File: config.mk
export PLATFORM = ihp-sg13g2
export DESIGN_NAME = breathing_pwm
export DESIGN_NICKNAME = d
export VERILOG_FILES = /design/src/rtl/breathing_pwm_pkg.sv /design/src/rtl/edge_sync_rise.sv /design/src/rtl/breathing_pwm.sv
export SDC_FILE = /design/constraint.sdc
export NUM_CORES = 1
export LEC_CHECK = 0
export ABC_AREA = 1
export CORE_UTILIZATION = 62
export DETAILED_ROUTE_END_ITERATION = 16
export DONT_BUFFER_PORTS = 1
export HOLD_SLACK_MARGIN = 0.05
export PLACE_DENSITY_LB_ADDON = 0.15
export SLEW_MARGIN = 20
export SYNTH_ARGS = -nofsm -noshare
export SYNTH_HDL_FRONTEND = slang
export SYNTH_SLANG_ARGS = --single-unit
File: constraint.sdc
create_clock -name i_clock -period 1.7 [get_ports i_clock]
set_input_delay 0.17 -clock i_clock [delete_from_list [all_inputs] [get_ports i_clock]]
set_output_delay 0.17 -clock i_clock [all_outputs]
set_load 0.02 [all_outputs]
File: src/rtl/breathing_pwm_pkg.sv
// breathing_pwm_pkg: phase encodings and counter sizing shared by the breathing LED ramp and its debug decode
package breathing_pwm_pkg;
  localparam int PHASE_W = 3;
  typedef enum logic [PHASE_W-1:0] {
    IDLE      = 3'd0,
    RISE      = 3'd1,
    HOLD_HIGH = 3'd2,
    FALL      = 3'd3,
    HOLD_LOW  = 3'd4
  } phase_t;
  function automatic int cnt_width(input int n);
    return (n <= 1) ? 1 : $clog2(n);
  endfunction
endpackage

File: src/rtl/edge_sync_rise.sv
// edge_sync_rise: two-flop synchronizer plus edge flop giving one pulse per rising edge of an async input
module edge_sync_rise (
  input  logic i_clock,
  input  logic i_reset_n,
  input  logic i_async,
  output logic o_pulse
);
  logic sync1, sync2, sync3, valid, armed;
  // armed waits for a genuine low sample, so an input already high at release is not seen as an edge
  always_ff @(posedge i_clock or negedge i_reset_n)
    if (!i_reset_n) begin
      sync1 <= 1'b0;
      sync2 <= 1'b0;
      sync3 <= 1'b0;
      valid <= 1'b0;
      armed <= 1'b0;
    end else begin
      sync1 <= i_async;
      sync2 <= sync1;
      sync3 <= sync2;
      valid <= 1'b1;
      armed <= armed | (valid & ~sync1);
    end
  assign o_pulse = armed & sync2 & ~sync3;
endmodule

File: src/rtl/breathing_pwm.sv
// breathing_pwm: step-driven triangular brightness ramp with hold plateaus and a glitch-free PWM output
module breathing_pwm
  import breathing_pwm_pkg::*;
#(
  parameter int WIDTH      = 8,
  parameter int HOLD_STEPS = 16
) (
  input  logic               i_clock,
  input  logic               i_reset_n,
  input  logic               i_step_clock,
  input  logic               i_enable,
  output logic               o_pwm,
  output logic [WIDTH-1:0]   o_level,
  output logic [PHASE_W-1:0] o_phase
);
  localparam int HW = cnt_width(HOLD_STEPS + 1);
  localparam logic [WIDTH-1:0] MAX = '1;
  localparam logic [HW-1:0] HOLD_LAST = HW'(HOLD_STEPS == 0 ? 0 : HOLD_STEPS - 1);
  localparam bit NO_HOLD = (HOLD_STEPS == 0);
  phase_t state;
  logic step;
  logic [HW-1:0] hold_cnt;
  logic [WIDTH-1:0] pwm_cnt, pwm_next, shadow, shadow_next;
  edge_sync_rise u_sync (
    .i_clock  (i_clock),
    .i_reset_n(i_reset_n),
    .i_async  (i_step_clock),
    .o_pulse  (step)
  );
  assign o_phase = state;
  always_ff @(posedge i_clock or negedge i_reset_n)
    if (!i_reset_n) begin
      state    <= IDLE;
      o_level  <= '0;
      hold_cnt <= '0;
    end else if (!i_enable) begin
      state    <= IDLE;
      o_level  <= '0;
      hold_cnt <= '0;
    end else begin
      case (state)
        IDLE: state <= RISE;
        RISE:
          if (step) begin
            if (o_level >= MAX - WIDTH'(1)) begin
              o_level <= MAX;
              state   <= NO_HOLD ? FALL : HOLD_HIGH;
            end else
              o_level <= o_level + WIDTH'(1);
          end
        HOLD_HIGH:
          if (step) begin
            if (hold_cnt == HOLD_LAST) begin
              hold_cnt <= '0;
              state    <= FALL;
            end else
              hold_cnt <= hold_cnt + HW'(1);
          end
        FALL:
          if (step) begin
            if (o_level <= WIDTH'(1)) begin
              o_level <= '0;
              state   <= NO_HOLD ? RISE : HOLD_LOW;
            end else
              o_level <= o_level - WIDTH'(1);
          end
        HOLD_LOW:
          if (step) begin
            if (hold_cnt == HOLD_LAST) begin
              hold_cnt <= '0;
              state    <= RISE;
            end else
              hold_cnt <= hold_cnt + HW'(1);
          end
        default: state <= IDLE;
      endcase
    end
  // shadow only follows the ramp at the counter wrap so each PWM period uses a single level
  assign pwm_next    = pwm_cnt + WIDTH'(1);
  assign shadow_next = !i_enable ? '0 : (pwm_cnt == MAX ? o_level : shadow);
  always_ff @(posedge i_clock or negedge i_reset_n)
    if (!i_reset_n) begin
      pwm_cnt <= '0;
      shadow  <= '0;
      o_pwm   <= 1'b0;
    end else begin
      pwm_cnt <= pwm_next;
      shadow  <= shadow_next;
      o_pwm   <= pwm_next < shadow_next;
    end
endmodule

### Word-level counts from Yosys, hierarchy flattened

Index checks and enable logic that the tools add are counted.

* input bits: 4
* logic and storage cells: 68
* register bits: 38
* output and inout port bits: 12

* add/sub/neg operators: 4
* $lt $le $gt $ge: 3
* reductions and logical operators: 5
* bitwise logic cells: 6
* muxes and demuxes: 22
* equality and inequality tests: 17

Operator list (count)
* two-way mux 8 bit: 7
* two-way mux 3 bit: 9
* != test 3 bit, second input constant: 8
* two-way mux 5 bit: 4
* adder 8 x 1 -> 8 bit, second input constant: 2
* one-hot mux 8 bit (2 select lines): 1
* one-hot mux 3 bit (5 select lines): 1
* == test 8 bit, second input constant: 1
* greater-or-equal comparator 8 bit, second input constant: 1
* <= comparator 8 x 1 -> 1 bit, second input constant: 1
* less-than comparator 8 bit: 1
* AND reduction 8 bit: 1
* subtractor 8 x 1 -> 8 bit, second input constant: 1
* == test 3 x 2 -> 1 bit, second input constant: 2
* adder 5 x 1 -> 5 bit, second input constant: 1
* == test 5 x 4 -> 1 bit, second input constant: 1
* AND 1 bit: 3
* == test 3 x 1 -> 1 bit, second input constant: 1
* == test 3 bit, second input constant: 1
* logical NOT 3 bit: 1
* != test 3 x 1 -> 1 bit, second input constant: 1
* AND reduction 3 bit: 1
* != test 2 x 1 -> 1 bit, second input constant: 1
* != test 2 bit, second input constant: 1
* other kinds (4): 5

### Longest topological paths before layout

Gate-level depths: netlist (run 1).

* depth in word-level cells: 5
* depth in mapped cells: 16

### Cells and area by module

Synthesis (run 1) repeated with hierarchy kept, for this count alone.

* cells, all modules: 250
* area, all modules: 3679.5 sq um

By module, submodules not included
* breathing_pwm: times used 1, sequential area each 1616.6 sq um, cells an instance 238, area each 3371.1 sq um
* edge_sync_rise: times used 1, sequential area each 244.9 sq um, cells an instance 12, area each 308.4 sq um

### Least setup slack after synthesis (run 1)

Ideal clock, no wire load.

* path type: reg-to-reg
* from: reg pwm_cnt[0]
* to: reg o_pwm
* data arrival time: 1.259 ns
* clock period less this slack: 1.375 ns
* required time: 1.583 ns
* stages on the path, launching flop included: 16
* path slack: 0.325 ns
* buffers on the path: 1
* path through: dfrbpq_1 -> nand2_2 -> nor3_2 -> nand3_1 -> nor3_2 -> buf_8 -> nor2_2 -> nor3_2 -> nand2_2 -> nand2_2 -> nand2_2 -> nand2_2 -> nand2_2 -> nand2_2 -> nand2_2 -> nand2_2

* cells in the longest elaborated chain, start to end: 4

RTL lines
* from (decl): RTL line breathing_pwm.sv:23 `logic [WIDTH-1:0] pwm_cnt, pwm_next, shadow, shadow_next;`
* from (signal assigned): RTL line breathing_pwm.sv:87 `pwm_cnt <= pwm_next;`
* branches (longest 3 deep; another with adder 8 x 1 -> 8 bit)
* less-than comparator 8 bit *: RTL line breathing_pwm.sv:89 `o_pwm <= pwm_next < shadow_next;`
* to (signal assigned): RTL line breathing_pwm.sv:89
* to (decl): RTL line breathing_pwm.sv:12 `output logic o_pwm,`

Every way passes the cells marked *.
A chain may end at the register's enable or synchronous reset.

### Final worst setup path (run 1)

* from: reg pwm_cnt[0]
* to: reg o_pwm

* cells in the longest elaborated chain, start to end: 4

RTL lines
* == test 8 bit: RTL line breathing_pwm.sv:80 `assign shadow_next = !i_enable ? '0 : (pwm_cnt == MAX ? o_level : shadow);`
* two-way mux 8 bit (2 in a row): RTL line breathing_pwm.sv:80
* net shadow_next[5]: RTL line breathing_pwm.sv:23
* less-than comparator 8 bit: RTL line breathing_pwm.sv:89

The timed path passes the listed nets, and every way through them passes these cells.

==> metrics.txt, run 1 <==
P_leak 116 nW; synthesized area per cell 15.1 µm²; Fmax 648 MHz; Net Sw Power 346 µW; max-slew violation count 0; gpl congestion 0.493; clock power share 21.2%; Switching Share 18.8%; critical path's slowest cell dfrbpq_1; WL/cell 20.8 µm; Final Skew 0.00488 ns; max-fanout violation count 2; fin util 71.6%; crit-path max FO 6; Int Pwr 1.50 mW; share of cells above drive strength 1 13.9%; worst-margin pin slew 0.674 ns; placed instance area 3680 µm²; Period Utilization, post-route 90.8%; tap cells 0; endpoints failing setup 0; GRT Total Usage 6.92%; DR iter-0 viols 126; length of routed Metal4 wiring 161 µm; share of the yosys chip area belonging to registers 50.7%; vias per inst 6.01; Max clock buf depth 2; Final Hold Fails 0; Post-Syn Nets 247; Comb pwr share 9.5%; cell count after synthesis 243; finished layout cell area 3920 µm²; Max-slew headroom 73.1%; Peak supply drop 3250 µV; Pwr Density 470 nW/µm²; Slowest Stage Delay on Critical Path 0.22 ns; initial antenna violation count 0; Register Area 1860 µm²; grt ovf 0; Post-Syn Area 3670 µm²; Clock transition at path regs 0.04 ns; vias in the first global route 1658; worst path bufs/invs 1; n_diodes 0; IO buf count 0; most frequent cells in the layout 41 x inv_1, 38 x dfrbpq_1, 29 x o21ai_1, 25 x nor2_1, 24 x nand2_1; row count 19; hold slack 0.0543 ns; Metal2 wire length 2890 µm; first-pass GRT wire length 9530 µm; clock buffer count from CTS 9; Final Power 1.84 mW; Tmin final 1.54 ns; Routed WL 5550 µm; most common cell after layout, fill and taps aside inv_1; DIE AREA 12500 µm²; Die Height 112 µm; Synth cell types 28; critical path, cell by cell nand2_2, nor3_2, nand3_1, nor3_2, buf_1, o21ai_1, a21oi_2, nor2_1, nor2_2, nand2_2, nand2_2, nand2_2, nand2_2; via count 1598; failing checks fanout limit; worst hold path class in -> reg; CP top delay family simple AND/OR/NAND/NOR gates; Initial Util 67.0%; Num Clock Sinks 38; TritonCTS clock tree done; post-synthesis register bit count 38; max_cap viols 0; Setup CP Type reg -> reg; IO Pins 16; Synthesis Warnings 1; Root Buffer buf_4; CP most frequent cell nand2_2; critical path arrival 1.65 ns; Area growth, synth to finish 6.87%; worst skew pair latency 0.22 ns; sequential share of power 69.4%; core outline area 5480 µm²; crit end category flip-flop; Critical Path RT 1.81 ns; WL Metal3 2490 µm; nets@finish 270; CP startpoint kind flip-flop; HPWL after DPL 4000 µm; largest net degree at the start of global routing 39; Setup TNS 0 ns; htree depth 3; post-route ant nets 0; drt first pass iters 4; Multi-input gate area 1550 µm²; status finished with violations; RSZ-0062 raised after global routing false; Remaining DRCs 0; Die X 112 µm; # fillers 267
## sequential cells by signal, summed over array words and instances (netlist names)
register      flops
o_phase           3
u_sync.valid      1
o_level           8
o_pwm             1
u_sync.sync3      1
u_sync.armed      1
shadow            8
hold_cnt          5
u_sync.sync1      1
u_sync.sync2      1
pwm_cnt           8
## worst paths after layout
check | startpoint | end | slack (ns) | cells past startpoint
setup / recovery | pwm_cnt[0]$_DFF_PN0_ | o_pwm$_DFF_PN0_ | 0.16 | 13
hold / removal | i_enable | o_phase[1]$_DFFE_PN0P_ | 0.05 | 2
setup reg to reg | pwm_cnt[0]$_DFF_PN0_ | o_pwm$_DFF_PN0_ | 0.16 | 13
hold reg to reg | u_sync.sync1$_DFF_PN0_ | u_sync.sync2$_DFF_PN0_ | 0.21 | 0
max in group asynchronous | i_reset_n | o_level[4]$_DFFE_PN0P_ | 0.64 | 1
min in group asynchronous | i_reset_n | hold_cnt[0]$_DFFE_PN0P_ | 0.72 | 1
## through the flow
| step | std cells | setup WS, ns |
|---|---|---|
| 2_1_floorplan | 243 | 0.325 |
| 3_3_place_gp | 247 | 0.119 |
| 3_5_place_dp | 247 | 0.0704 |
| 4_1_cts | 260 | 0.0649 |
| 5_1_grt | 266 | 0.00245 |
| 6_report | 266 | 0.157 |
## synth_stat cells
| master | count | area share (%) |
|---|---|---|
| a21o_1 | 1 | 0.35 |
| a21oi_1 | 12 | 3.0 |
| a21oi_2 | 5 | 2.0 |
| a221oi_1 | 1 | 0.40 |
| a22oi_1 | 2 | 0.59 |
| and3_1 | 1 | 0.35 |
| buf_1 | 1 | 0.20 |
| buf_8 | 1 | 0.64 |
| dfrbpq_1 | 38 | 51 |
| inv_1 | 40 | 5.9 |
| nand2_1 | 24 | 4.7 |
| nand2_2 | 10 | 3.0 |
| nand2b_1 | 1 | 0.25 |
| nand2b_2 | 1 | 0.40 |
| nand3_1 | 13 | 3.2 |
| nand3b_1 | 4 | 1.4 |
| nand4_1 | 3 | 0.89 |
| nor2_1 | 25 | 4.9 |
| nor2_2 | 6 | 1.8 |
| nor2b_1 | 4 | 0.99 |
| nor2b_2 | 1 | 0.35 |
| nor3_1 | 5 | 1.2 |
| nor3_2 | 3 | 1.3 |
| nor4_1 | 3 | 0.89 |
| o21ai_1 | 29 | 7.2 |
| tiehi | 1 | 0.20 |
| xnor2_1 | 5 | 2.0 |
| xor2_1 | 3 | 1.2 |
## power by group through the flow
stage / logic, mW / clock network [mW] / registers (mW)
6_report: 0.175 / 0.390 / 1.28
5_1_grt: 0.197 / 0.444 / 1.28
4_1_cts: 0.159 / 0.403 / 1.28
3_5_place_dp: 0.154 / 0 / 1.29
3_3_place_gp: 0.156 / 0 / 1.29
2_1_floorplan: 0.128 / 0 / 1.29
## layer usage
metal / global-route usage (%) / part of all wire (%) / vias up
Metal1: - / - / 867
Metal3: 11.0 / 45 / 38
Metal5: 0 / 0 / -
Metal2: 17.4 / 52 / 693
Metal4: 0.0383 / 2.9 / 0
## what timing repair did
item | CTS | global route
endpoints found under the hold margin | 3 | 13
resized for setup | 0 | 1
hold buffers | 2 | 2
setup endpoints to repair | 0 | 3
setup buffers | 0 | 4
## cells by family (layout without fill, tap and decap cells)
kind of cell	after synthesis	after routing	share of synthesized area [%]
XOR/XNOR	8	8	3.16
other	1	1	0.198
flip-flops	38	38	50.7
AND/OR/NAND/NOR	104	104	25.7
AO/OA/AOI/OAI	50	50	13.4
buffers and inverters	42	65	6.77
## cell type report
type,instances,share of cell area (%)
clock inverters,2,0.278
repair buffers,14,3.56
inverters,40,5.60
tie cells,1,0.185
flip-flops and latches,38,47.5
clock buffers,9,3.33
multi-input cells,162,39.6
(Power assumes the default switching activity.)
==> run 2, diff against run 1 <==
--- a/config.mk
+++ b/config.mk
@@ -5,13 +5,12 @@
 export SDC_FILE = /design/constraint.sdc
 export NUM_CORES = 1
 export LEC_CHECK = 0
-export ABC_AREA = 1
-export CORE_UTILIZATION = 62
+export CORE_UTILIZATION = 56
 export DETAILED_ROUTE_END_ITERATION = 16
 export DONT_BUFFER_PORTS = 1
 export HOLD_SLACK_MARGIN = 0.05
 export PLACE_DENSITY_LB_ADDON = 0.15
-export SLEW_MARGIN = 20
+export SLEW_MARGIN = 5
 export SYNTH_ARGS = -nofsm -noshare
 export SYNTH_HDL_FRONTEND = slang
 export SYNTH_SLANG_ARGS = --single-unit
==> constraint.sdc (replaced) <==
create_clock -name i_clock -period 1.4 [get_ports i_clock]
set_input_delay 0.14 -clock i_clock [delete_from_list [all_inputs] [get_ports i_clock]]
set_output_delay 0.14 -clock i_clock [all_outputs]
set_load 0.02 [all_outputs]
==> run 2 against run 1 <==
Effect of this change: final cell count is 6.8% higher; synthesized area is 5.2% higher; combinational power is 60% lower; non-clock buffer count increased by 27; cell area increased by 7.0%; the run now ends clean; largest cell class unchanged; die area grew 11%; clock skew about the same.
==> metrics.txt, run 2 <==
Initial Util 58.9%; post-route ant nets 0; Num Clock Sinks 38; Post-Syn Area 3860 µm²; P_leak 164 nW; max-fanout violation count 0; CP most frequent cell nand4_1; crit-path max FO 5; clock buffer count from CTS 9; Period Utilization, post-route 98.5%; WL/cell 23.9 µm; Max clock buf depth 2; r2r worst-path depth 7; Metal2 wire length 3460 µm; # fillers 345; Slowest Stage Delay on Critical Path 0.25 ns; tap cells 0; hold slack 0.0901 ns; XOR/XNOR share of the synthesized area 4.51%; placed instance area 3910 µm²; vias per inst 6.34; status complete, no violations; Comb pwr share 3.4%; WL Metal3 3130 µm; drt first pass iters 4; clock power share 24.1%; endpoints failing setup 0; Area growth, synth to finish 8.69%; critical path, cell by cell and4_2, nand4_1, xor2_1, nand3_1, nand4_1, a21oi_1, a221oi_1; synth top area cells dfrbpq_1 48%, o21ai_1 6.3%, nor2_1 4.9%; Synth cell types 31; Peak supply drop 2800 µV; HPWL after DPL 4530 µm; Int Pwr 1.72 mW; Remaining DRCs 0; most used flip-flop cell after synthesis dfrbpq_1; most frequent cells in the layout 35 x buf_1, 35 x dfrbpq_1, 27 x o21ai_1, 26 x nor2_1, 18 x a21oi_1; Critical Path RT 1.48 ns; worst-margin pin slew 0.242 ns; Register Area 1870 µm²; synthesized area per cell 15.6 µm²; Die Height 118 µm; htree depth 3; worst hold path class in -> reg; count leader, synth dfrbpq_1; Post-Syn Nets 252; Die X 118 µm; Setup CP Type reg -> reg; Routed WL 6800 µm; nets@finish 288; post-synthesis register bit count 38; length of routed Metal4 wiring 206 µm; cell count after synthesis 248; Synthesis Warnings 1; Setup TNS 0 ns; Largest regs o_level: 8 flops, pwm_cnt: 8 flops, shadow: 8 flops; via count 1800; worst skew pair latency 0.23 ns; IO buf count 0; CP startpoint kind flip-flop; sequential share of power 72.4%; max_cap viols 0; Max-slew headroom 90.3%; core outline area 6550 µm²; TritonCTS clock tree done; Final Hold Fails 0; share of the yosys chip area belonging to registers 48.2%; DIE AREA 13900 µm²; n_diodes 0; Final Skew 0.00522 ns; Fmax 725 MHz; max-slew violation count 0; Switching Share 14.8%; initial antenna violation count 0; post-synth top area share 48.2%; commonest cells in the netlist 38 x dfrbpq_1, 27 x o21ai_1, 26 x nor2_1; critical path's slowest cell and4_2; share of cells above drive strength 1 7.75%; vias in the first global route 1784; simple-gate share of the synthesized area 25.2%; Root Buffer buf_4; critical path arrival 1.46 ns; finished layout cell area 4200 µm²; IO Pins 16; largest net degree at the start of global routing 39; Tmin final 1.38 ns; row count 21; gpl congestion 0.457; crit end category flip-flop; GRT Total Usage 6.73%; Pwr Density 480 nW/µm²; Synth area leader dfrbpq_1; Multi-input gate area 1790 µm²; Clock transition at path regs 0.04 ns; final cell count without fillers 284; post-synthesis mux area share 1.55%; largest family of logic cells by synthesized area simple AND/OR/NAND/NOR gates; Hold Path Depth 2; post-synthesis compound-gate area fraction 14.8%; DP Cell Count 259; Net Sw Power 299 µW; grt ovf 0; first-pass GRT wire length 10400 µm; DR iter-0 viols 142; flop2flop setup slack 0.02 ns
==> run 2: changes by cell type in the layout (fill, tap and decap cells not counted), moves of 4 or more <==
| cell | previous run | this run |
|---|---|---|
| inv_1 | 41 | 14 |
| and2_1 | 0 | 13 |
| nand4_1 | 3 | 7 |
| nand2b_1 | 1 | 8 |
| nand2_2 | 10 | 0 |
| buf_1 | 9 | 35 |
| nand2_1 | 24 | 13 |
| nor2_2 | 6 | 1 |
| a21oi_1 | 12 | 18 |
| a221oi_1 | 1 | 5 |
==> run 2: per-layer routing <==
layer	vias to the layer above	track usage, %	share of wire [%]
Metal1	956	-	-
Metal2	802	16.4	51
Metal3	42	11.1	46
Metal4	0	0.0342	3.0
Metal5	-	0	0
==> run 2: final timing paths <==
path,from,end
max,pwm_cnt[1]$_DFF_PN0_,o_pwm$_DFF_PN0_
min,i_enable,shadow[6]$_DFF_PN0_
max reg2reg,pwm_cnt[1]$_DFF_PN0_,o_pwm$_DFF_PN0_
min reg2reg,u_sync.sync1$_DFF_PN0_,u_sync.sync2$_DFF_PN0_
max in group asynchronous,i_reset_n,o_pwm$_DFF_PN0_
min in group asynchronous,i_reset_n,shadow[1]$_DFF_PN0_
==> run 2: kinds of logic (layout without fill, tap and decap cells) <==
| kind of cell | Yosys count | count (layout) |
|---|---|---|
| AOI/OAI and AO/OA | 58 | 58 |
| xor gates and xnor gates | 12 | 12 |
| buffers and inverters | 28 | 64 |
| DFF | 38 | 38 |
| muxes | 3 | 3 |
| other | 1 | 1 |
| and+or+nand+nor | 108 | 108 |
==> run 2: per-stage QoR <==
step	util [%]	power, mW	setup WS [ns]
global route	64.1	2.09	-0.0970
detailed placement	59.7	1.52	0.0235
global placement	59.7	1.52	0.0714
CTS	62.6	2.03	0.0180
finish	64.1	2.02	0.0215
floorplan	-	1.51	0.0504
==> run 2: critical path, delay by kind of cell, from the launching register on <==
family                    cells  cell delay (ns)
and+or+nand+nor               4             0.66
DFF                           1             0.21
AOI/OAI and AO/OA             2             0.19
xor gates and xnor gates      1             0.18
==> run 2: layout make-up <==
class,count,area share (%)
clock buffer,9,3.11
timing repair buffer,41,7.87
tie,1,0.173
sequential,38,44.5
multi-input combinational,181,42.6
inverter,12,1.56
clock inverter,2,0.259
==> run 2: power groups by stage <==
stage | clock network (mW) | logic (mW) | registers [mW]
2_1_floorplan | 0 | 0.0327 | 1.48
6_report | 0.486 | 0.0694 | 1.46
3_5_place_dp | 0 | 0.0430 | 1.48
3_3_place_gp | 0 | 0.0428 | 1.48
5_1_grt | 0.549 | 0.0786 | 1.46
4_1_cts | 0.504 | 0.0636 | 1.46
==> run 2: repair_timing <==
action                                  in CTS  in global routing
setup buffers                                0                  4
endpoints found under the setup margin       0                  1
hold buffers                                 3                  0
endpoints found under the hold margin       47                  0
resized for setup                            0                  7
